[config.mk]
export PLATFORM = asap7
export DESIGN_NAME = alu_share_ctrl_flat
export DESIGN_NICKNAME = d
export VERILOG_FILES = /design/src/rtl/alu_share_ctrl_pkg.sv /design/src/rtl/alu_share_ctrl_if.sv /design/src/rtl/alu_share_ctrl_alu_stage.sv /design/src/rtl/alu_share_ctrl.sv /design/src/flat_wrapper.sv
export SDC_FILE = /design/constraint.sdc
export NUM_CORES = 2
export LEC_CHECK = 0
export ABC_AREA = 1
export BUFFER_PORTS_ARGS = -buffer_cell BUFx2_ASAP7_75t_R
export CORE_ASPECT_RATIO = 0.8
export CORE_MARGIN = 1.2
export CORE_UTILIZATION = 51
export CORNER = TC
export CTS_BUF_LIST = BUFx4_ASAP7_75t_R
export DETAILED_ROUTE_END_ITERATION = 10
export GPL_TIMING_DRIVEN = 0
export PLACE_DENSITY = 0.85
export SLEW_MARGIN = 20
export SYNTH_ARGS = -nofsm -noshare
export SYNTH_HDL_FRONTEND = slang
export SYNTH_SLANG_ARGS = --single-unit
[constraint.sdc]
# times in ps, capacitances in fF
create_clock -name clk -period 1155 [get_ports clk]
set_input_delay 231 -clock clk [delete_from_list [all_inputs] [get_ports clk]]
set_output_delay 231 -clock clk [all_outputs]
set_load 3 [all_outputs]
[src/rtl/alu_share_ctrl_pkg.sv]
// ============================================================================
// Module      : alu_share_ctrl_pkg
// Description : Shared ALU op codes, boolean constants and sharing-FSM states.
// Revision    : 1.0 - initial release
// ============================================================================
`default_nettype none

package alu_share_ctrl_pkg;

    localparam logic TRUE  = 1'b1;
    localparam logic FALSE = 1'b0;

    localparam logic [4:0] ALU_ADD  = 5'd0;
    localparam logic [4:0] ALU_SUB  = 5'd1;
    localparam logic [4:0] ALU_MUL  = 5'd2;
    localparam logic [4:0] ALU_JAL  = 5'd3;
    localparam logic [4:0] ALU_BEQ  = 5'd4;
    localparam logic [4:0] ALU_BNE  = 5'd5;
    localparam logic [4:0] ALU_BLT  = 5'd6;
    localparam logic [4:0] ALU_BGE  = 5'd7;
    localparam logic [4:0] ALU_BLTU = 5'd8;
    localparam logic [4:0] ALU_BGEU = 5'd9;

    typedef enum logic [1:0] {
        ALU_SHARE_IDLE = 2'd0,
        ALU_SHARE_EXEC = 2'd1,
        ALU_SHARE_DONE = 2'd2
    } alu_share_state_t;

endpackage

`default_nettype wire

[src/rtl/alu_share_ctrl_if.sv]
// ============================================================================
// Module      : alu_share_ctrl_if
// Description : Two issue request ports plus one tagged response channel.
// Revision    : 1.0 - initial release
// ============================================================================
`default_nettype none

interface alu_share_ctrl_if;

    logic        req0_valid;
    logic        req0_ready;
    logic [31:0] req0_src1;
    logic [31:0] req0_src2;
    logic [4:0]  req0_op;

    logic        req1_valid;
    logic        req1_ready;
    logic [31:0] req1_src1;
    logic [31:0] req1_src2;
    logic [4:0]  req1_op;

    logic        resp_valid;
    logic        resp_ready;
    logic        resp_id;
    logic [31:0] resp_result;
    logic        resp_branch_en;

    // Requesters and response consumer
    modport master (
        output req0_valid, req0_src1, req0_src2, req0_op,
        output req1_valid, req1_src1, req1_src2, req1_op,
        output resp_ready,
        input  req0_ready, req1_ready,
        input  resp_valid, resp_id, resp_result, resp_branch_en
    );

    // Sharing controller
    modport slave (
        input  req0_valid, req0_src1, req0_src2, req0_op,
        input  req1_valid, req1_src1, req1_src2, req1_op,
        input  resp_ready,
        output req0_ready, req1_ready,
        output resp_valid, resp_id, resp_result, resp_branch_en
    );

endinterface

`default_nettype wire

[src/rtl/alu_share_ctrl_alu_stage.sv]
// ============================================================================
// Module      : alu_share_ctrl_alu_stage
// Description : Shared integer datapath: ADD/SUB/MUL and branch compare.
// Revision    : 1.0 - initial release
// ============================================================================
`default_nettype none

module alu_share_ctrl_alu_stage
    import alu_share_ctrl_pkg::*;
(
    input  wire logic [31:0] i_src1,
    input  wire logic [31:0] i_src2,
    input  wire logic [4:0]  i_op,
    output logic      [31:0] o_result,
    output logic             o_branch_en
);

    always_comb begin
        o_result    = 32'h0;
        o_branch_en = FALSE;
        case (i_op)
            ALU_ADD:  o_result    = i_src1 + i_src2;
            ALU_SUB:  o_result    = i_src1 - i_src2;
            ALU_MUL:  o_result    = i_src1 * i_src2;
            ALU_JAL:  o_branch_en = TRUE;
            ALU_BEQ:  o_branch_en = (i_src1 == i_src2);
            ALU_BNE:  o_branch_en = (i_src1 != i_src2);
            ALU_BLT:  o_branch_en = ($signed(i_src1) <  $signed(i_src2));
            ALU_BGE:  o_branch_en = ($signed(i_src1) >= $signed(i_src2));
            ALU_BLTU: o_branch_en = (i_src1 <  i_src2);
            ALU_BGEU: o_branch_en = (i_src1 >= i_src2);
            default:  o_branch_en = FALSE;
        endcase
    end

endmodule

`default_nettype wire

[src/rtl/alu_share_ctrl.sv]
// ============================================================================
// Module      : alu_share_ctrl
// Description : Arbitrates two issue requesters onto one shared ALU stage and
//               returns a tagged result. ALU_SHARE_RR_EN selects round-robin.
// Revision    : 1.0 - initial release
// ============================================================================
`default_nettype none

module alu_share_ctrl
    import alu_share_ctrl_pkg::*;
#(
    parameter int MUL_CYCLES = 3
) (
    input  wire logic        clk,
    input  wire logic        rst,
    alu_share_ctrl_if.slave  bus
);

    localparam logic       c_mul_multi = (MUL_CYCLES > 1);
    localparam logic [3:0] c_mul_load  = (MUL_CYCLES > 1) ? 4'(MUL_CYCLES - 2) : 4'd0;

    alu_share_state_t r_state;
    alu_share_state_t w_state_nxt;

    logic [3:0]  r_cnt;
    logic [31:0] r_src1;
    logic [31:0] r_src2;
    logic [4:0]  r_op;
    logic        r_id;

    logic        w_prefer1;
    logic        w_grant1;
    logic        w_ready0;
    logic        w_ready1;
    logic        w_accept;
    logic [4:0]  w_req_op;
    logic [31:0] w_dp_result;
    logic        w_dp_branch;

`ifdef ALU_SHARE_RR_EN
    logic r_last_grant;

    // Reset value 1 lets req0 win the first tie.
    always_ff @(posedge clk) begin
        if (rst)
            r_last_grant <= 1'b1;
        else if (w_accept)
            r_last_grant <= w_grant1;
    end

    assign w_prefer1 = ~r_last_grant;
`else
    assign w_prefer1 = 1'b0;
`endif

    assign w_grant1 = bus.req1_valid & (~bus.req0_valid | w_prefer1);
    assign w_req_op = w_grant1 ? bus.req1_op : bus.req0_op;

    always_comb begin
        w_state_nxt = r_state;
        w_ready0    = FALSE;
        w_ready1    = FALSE;
        case (r_state)
            ALU_SHARE_IDLE: begin
                // Gated by rst so no handshake is advertised that the edge would drop.
                w_ready0 = ~rst & bus.req0_valid & ~w_grant1;
                w_ready1 = ~rst & w_grant1;
                if (w_ready0 | w_ready1) begin
                    if ((w_req_op == ALU_MUL) && c_mul_multi)
                        w_state_nxt = ALU_SHARE_EXEC;
                    else
                        w_state_nxt = ALU_SHARE_DONE;
                end
            end
            ALU_SHARE_EXEC: begin
                if (r_cnt == 4'd0)
                    w_state_nxt = ALU_SHARE_DONE;
            end
            ALU_SHARE_DONE: begin
                if (bus.resp_ready)
                    w_state_nxt = ALU_SHARE_IDLE;
            end
            default: w_state_nxt = ALU_SHARE_IDLE;
        endcase
    end

    assign w_accept = w_ready0 | w_ready1;

    always_ff @(posedge clk) begin
        if (rst) begin
            r_state <= ALU_SHARE_IDLE;
            r_cnt   <= 4'd0;
            r_src1  <= 32'h0;
            r_src2  <= 32'h0;
            r_op    <= ALU_ADD;
            r_id    <= 1'b0;
        end else begin
            r_state <= w_state_nxt;
            if (w_accept) begin
                r_src1 <= w_grant1 ? bus.req1_src1 : bus.req0_src1;
                r_src2 <= w_grant1 ? bus.req1_src2 : bus.req0_src2;
                r_op   <= w_req_op;
                r_id   <= w_grant1;
                r_cnt  <= c_mul_load;
            end else if ((r_state == ALU_SHARE_EXEC) && (r_cnt != 4'd0)) begin
                r_cnt <= r_cnt - 4'd1;
            end
        end
    end

    // Datapath sees only the latched operands, which hold steady through DONE,
    // so the response fields are stable for as long as resp_valid is high.
    alu_share_ctrl_alu_stage u_alu_stage (
        .i_src1      (r_src1),
        .i_src2      (r_src2),
        .i_op        (r_op),
        .o_result    (w_dp_result),
        .o_branch_en (w_dp_branch)
    );

    assign bus.req0_ready     = w_ready0;
    assign bus.req1_ready     = w_ready1;
    assign bus.resp_valid     = (r_state == ALU_SHARE_DONE);
    assign bus.resp_id        = r_id;
    assign bus.resp_result    = w_dp_result;
    assign bus.resp_branch_en = w_dp_branch;

endmodule

`default_nettype wire
[src/flat_wrapper.sv]
// flat-port wrapper written by rule: the top's interface ports become plain ports
module alu_share_ctrl_flat import alu_share_ctrl_pkg::*;
#(
    parameter int MUL_CYCLES = 3
)
  (clk, rst, bus_req0_valid, bus_req0_src1, bus_req0_src2, bus_req0_op, bus_req1_valid, bus_req1_src1, bus_req1_src2, bus_req1_op, bus_resp_ready, bus_req0_ready, bus_req1_ready, bus_resp_valid, bus_resp_id, bus_resp_result, bus_resp_branch_en);
  alu_share_ctrl_if bus_i ();
  input  wire logic clk;
  input  wire logic rst;
  input wire logic [$bits(bus_i.req0_valid)-1:0] bus_req0_valid;
  input wire logic [$bits(bus_i.req0_src1)-1:0] bus_req0_src1;
  input wire logic [$bits(bus_i.req0_src2)-1:0] bus_req0_src2;
  input wire logic [$bits(bus_i.req0_op)-1:0] bus_req0_op;
  input wire logic [$bits(bus_i.req1_valid)-1:0] bus_req1_valid;
  input wire logic [$bits(bus_i.req1_src1)-1:0] bus_req1_src1;
  input wire logic [$bits(bus_i.req1_src2)-1:0] bus_req1_src2;
  input wire logic [$bits(bus_i.req1_op)-1:0] bus_req1_op;
  input wire logic [$bits(bus_i.resp_ready)-1:0] bus_resp_ready;
  output wire logic [$bits(bus_i.req0_ready)-1:0] bus_req0_ready;
  output wire logic [$bits(bus_i.req1_ready)-1:0] bus_req1_ready;
  output wire logic [$bits(bus_i.resp_valid)-1:0] bus_resp_valid;
  output wire logic [$bits(bus_i.resp_id)-1:0] bus_resp_id;
  output wire logic [$bits(bus_i.resp_result)-1:0] bus_resp_result;
  output wire logic [$bits(bus_i.resp_branch_en)-1:0] bus_resp_branch_en;
  assign bus_i.req0_valid = bus_req0_valid;
  assign bus_i.req0_src1 = bus_req0_src1;
  assign bus_i.req0_src2 = bus_req0_src2;
  assign bus_i.req0_op = bus_req0_op;
  assign bus_i.req1_valid = bus_req1_valid;
  assign bus_i.req1_src1 = bus_req1_src1;
  assign bus_i.req1_src2 = bus_req1_src2;
  assign bus_i.req1_op = bus_req1_op;
  assign bus_i.resp_ready = bus_resp_ready;
  assign bus_req0_ready = bus_i.req0_ready;
  assign bus_req1_ready = bus_i.req1_ready;
  assign bus_resp_valid = bus_i.resp_valid;
  assign bus_resp_id = bus_i.resp_id;
  assign bus_resp_result = bus_i.resp_result;
  assign bus_resp_branch_en = bus_i.resp_branch_en;
  alu_share_ctrl #(.MUL_CYCLES(MUL_CYCLES)) u_core (.clk(clk), .rst(rst), .bus(bus_i));
endmodule
==> results.md <==
- Status: finished, violations left
- Violated checks: negative setup slack
- Most common library cells after synthesis: 805 x INVx1, 635 x NOR2x1, 398 x FAx1, 226 x XOR2x2, 205 x AND2x2
- Core Box Area: 662 um2
- Flop2flop setup slack: 818 ps
- Post-synthesis register bit count: 76
- Gr usage total: 0.148
- Total gr overflow: 0
- Max_cap viols: 0
- Top-count cell post-synth: INVx1
- Root Buffer: BUFx4
- CP Data Arrival Time: about 1100 ps
- Worst-Skew Late Latency: 66 ps
- CTS H-tree lvls: 3
- Post-synth top flop: DFFHQNx1
- Post-Syn Instances: 3257
- Measured slew at the worst slew-check pin: 142 ps
- Vias in the first global route: between 20000 and 30000
- Fmax achieved: 767 MHz
- Synth warnings: 1
- Routability cong.: around 0.69
- Via density: around 7.4
- DR iter-0 viols: 707
- Synthesized area: 340 um2
- IO Count: 180
- M2 WL: between 2 and 3 mm
- Min-Delay Path Class: flop to flop
- Top cell type's share of synthesized area: 0.239
- Reg clk slew, reported paths: 27 ps
- Max FO, Critical Path: 6
- Library cells used by synthesis: 42
- Total wire length: 10.4 mm
- GR Util M3: 0.287
- Leak pwr: 0.384 uW
- Die area: approximately 800 um2
- DR WL M3: 4.79 mm
- Synth area leaders: FAx1 24%, NOR2x1 16%, XOR2x2 11%, INVx1 10%, DFFHQNx1 6.5%
- Rows: 85
- Height of the die: 25.5 um
- Most used cell, CP: FAx1
- First-pass GRT wire length: 14.6 mm
- Slowest-stage cell, CP: FAx1
- Syn Nets: 3798
- Cells along the critical path: BUFx6f -> BUFx12f -> NOR2x2 -> FAx1 -> FAx1 -> INVx1 -> FAx1 -> FAx1 -> INVx1 -> FAx1 -> FAx1 -> FAx1 -> INVx1 -> FAx1 -> XOR2x2 -> XNOR2x2 -> XOR2x2 -> XOR2x2 -> XOR2x2 -> XOR2x2 -> OAI21x1 -> AO21x1 -> NAND2x1 -> BUFx3
- Critical Path RT: between 900 and 1000 ps
- CP endpoint kind: output port
- HPWL after DPL: around 8.0 mm
- Share of flip-flops with an asynchronous set or reset: 0
- Final min period: 1305 ps
- Number of inserted diodes: 0
- ANT nets after route: 0
- M4 wire len: between 2 and 2.5 mm
- Clock buffer depth: 2
- Post-DP Area: between 300 and 400 um2
- Wire length per cell: 2.68 um
- Worst setup margin: -150 ps
- Max stage delay on crit path: 86 ps
- IO buf count: roughly 180
- Cell taking the most area after synthesis: FAx1
- Post-layout nets: 4202
- PwrDens: ~3000 mW/mm2
- Top Usage Layer GRT: M2
- Total CTS buffers: 9
- Share of post-route cells with drive strength above 1: 0.355
- M2 Use GR: 0.311
- RSZ-0062 raised after global routing: true
- Clock Sinks: 76
- Worst VDD drop: 1470 uV
- CP bufs+invs: 6
- Chip width: 31.3 um
- CTS tree: done
- Final period utilization: 1.13
- Max-slew violations: 0
- WHS: 59.7 ps
- Clk_skew: roughly 5 ps
- Cell area after layout: 395 um2
- Top Family by Delay on Critical Path: adder cells
- M4 Use GR: 0.103
- Sequential area share after synthesis: 0.0651
- Initial core utilization: 0.514
- Endpoints failing setup: 19
- Max_slew headroom: 0.558
- DR pass1 iterations: 7
- Largest net degree at the start of global routing: 15
- Avg Inst Size Synth: approximately 0.10 um2
- Critical path class: flop to output port
- Final hold violation count: 0
- Number of remaining DRC errors: 0
- Area Growth Syn to Fin: 16.0%
- DR vias: approximately 29000
- Critical Path Start Type: flop
==> state kept, by name, summed over array words and instances, names as in the netlist <==
register            cells
u_core.r_cnt            4
u_core.r_state          2
u_core.r_src2          32
u_core.bus.resp_id      1
u_core.r_src1          32
u_core.r_op             5
==> through the flow <==
stage,util,worst slack [ps],power [uW],instances,TNS (ps)
6_report,0.597,-150,1210,3879,-1577
5_1_grt,0.597,-173,1230,3879,-2150
4_1_cts,0.577,-107,1120,3786,-1027
3_5_place_dp,0.544,-172,970,3649,-1428
3_3_place_gp,0.544,-167,962,3649,-1227
2_1_floorplan,-,-0.955,848,3257,-0.955
==> power by group <==
group          switching, uW  internal, uW
Combinational            567           492
Clock                   30.4          17.7
Sequential              7.71          89.3
Total                    606           599
==> worst paths after layout <==
kind / start / endpoint / cells past startpoint
setup / recovery: u_core.r_src1[9]$_SDFFE_PP0P_ / bus_resp_result[31] / 24
setup reg to reg: u_core.r_state[1]$_SDFFE_PP0P_ / u_core.r_src1[24]$_SDFFE_PP0P_ / 8
hold / removal: u_core.r_cnt[3]$_SDFFE_PP0P_ / u_core.r_cnt[3]$_SDFFE_PP0P_ / 2
hold reg to reg: u_core.r_cnt[3]$_SDFFE_PP0P_ / u_core.r_cnt[3]$_SDFFE_PP0P_ / 2
==> cell type report <==
type	instances	area, um2
clock inverter	6	0.671
multi-input combinational	2200	273
clock buffer	10	1.02
fill	2778	267
buffer	164	21.9
sequential	76	22.3
tap	213	6.21
inverter	816	36.4
timing repair buffer	394	33.7
==> per-layer routing <==
metal / up-vias / part of all wire
M4: 489 / 0.24
M1: 9542 / -
M2: 15344 / 0.25
M3: 3370 / 0.46
M6: 0 / 0.0079
M5: 50 / 0.041
M7: - / 0
==> worst min-delay path, cell delays in order (launching register included) <==
cell and delay, ps:
DFFHQNx1 51, INVx1 9, AND3x1 16
==> timing repair <==
action                                 CTS  global route
setup endpoints to repair               21            20
hold buffers                             0             0
pin swaps                              151           203
endpoints found under the hold margin    0             0
setup buffers                          121            96
gates cloned                             1             0
resized for setup                      287           119
==> layout by cell type (no fill, tap or decap), drive strengths merged, types with 2 or more instances in the layout <==
cell type	netlist	layout
AND2	208	208
AND3	33	33
AO21	188	188
AO22	9	9
AO221	25	25
AO32	25	25
AOI21	83	83
AOI22	5	5
AOI221	3	3
BUF	165	568
DFFHQN	76	76
FA	398	398
INV	816	821
MAJ	4	4
NAND2	84	84
NAND3	6	6
NOR2	644	644
NOR3	2	2
OA21	139	139
OA211	11	11
OAI21	47	47
OR2	6	6
OR3	13	13
XNOR2	35	35
XOR2	227	227
==> kinds of logic (layout without fill, tap and decap cells) <==
family,after synthesis,in the layout,synth area share
AOI/OAI and AO/OA,537,537,0.166
xor gates and xnor gates,262,262,0.124
adders and majority gates,402,402,0.240
buffers and inverters,981,1390,0.143
DFF,76,76,0.0651
and+or+nand+nor,999,999,0.261
Power figures use the tool's default switching activity.
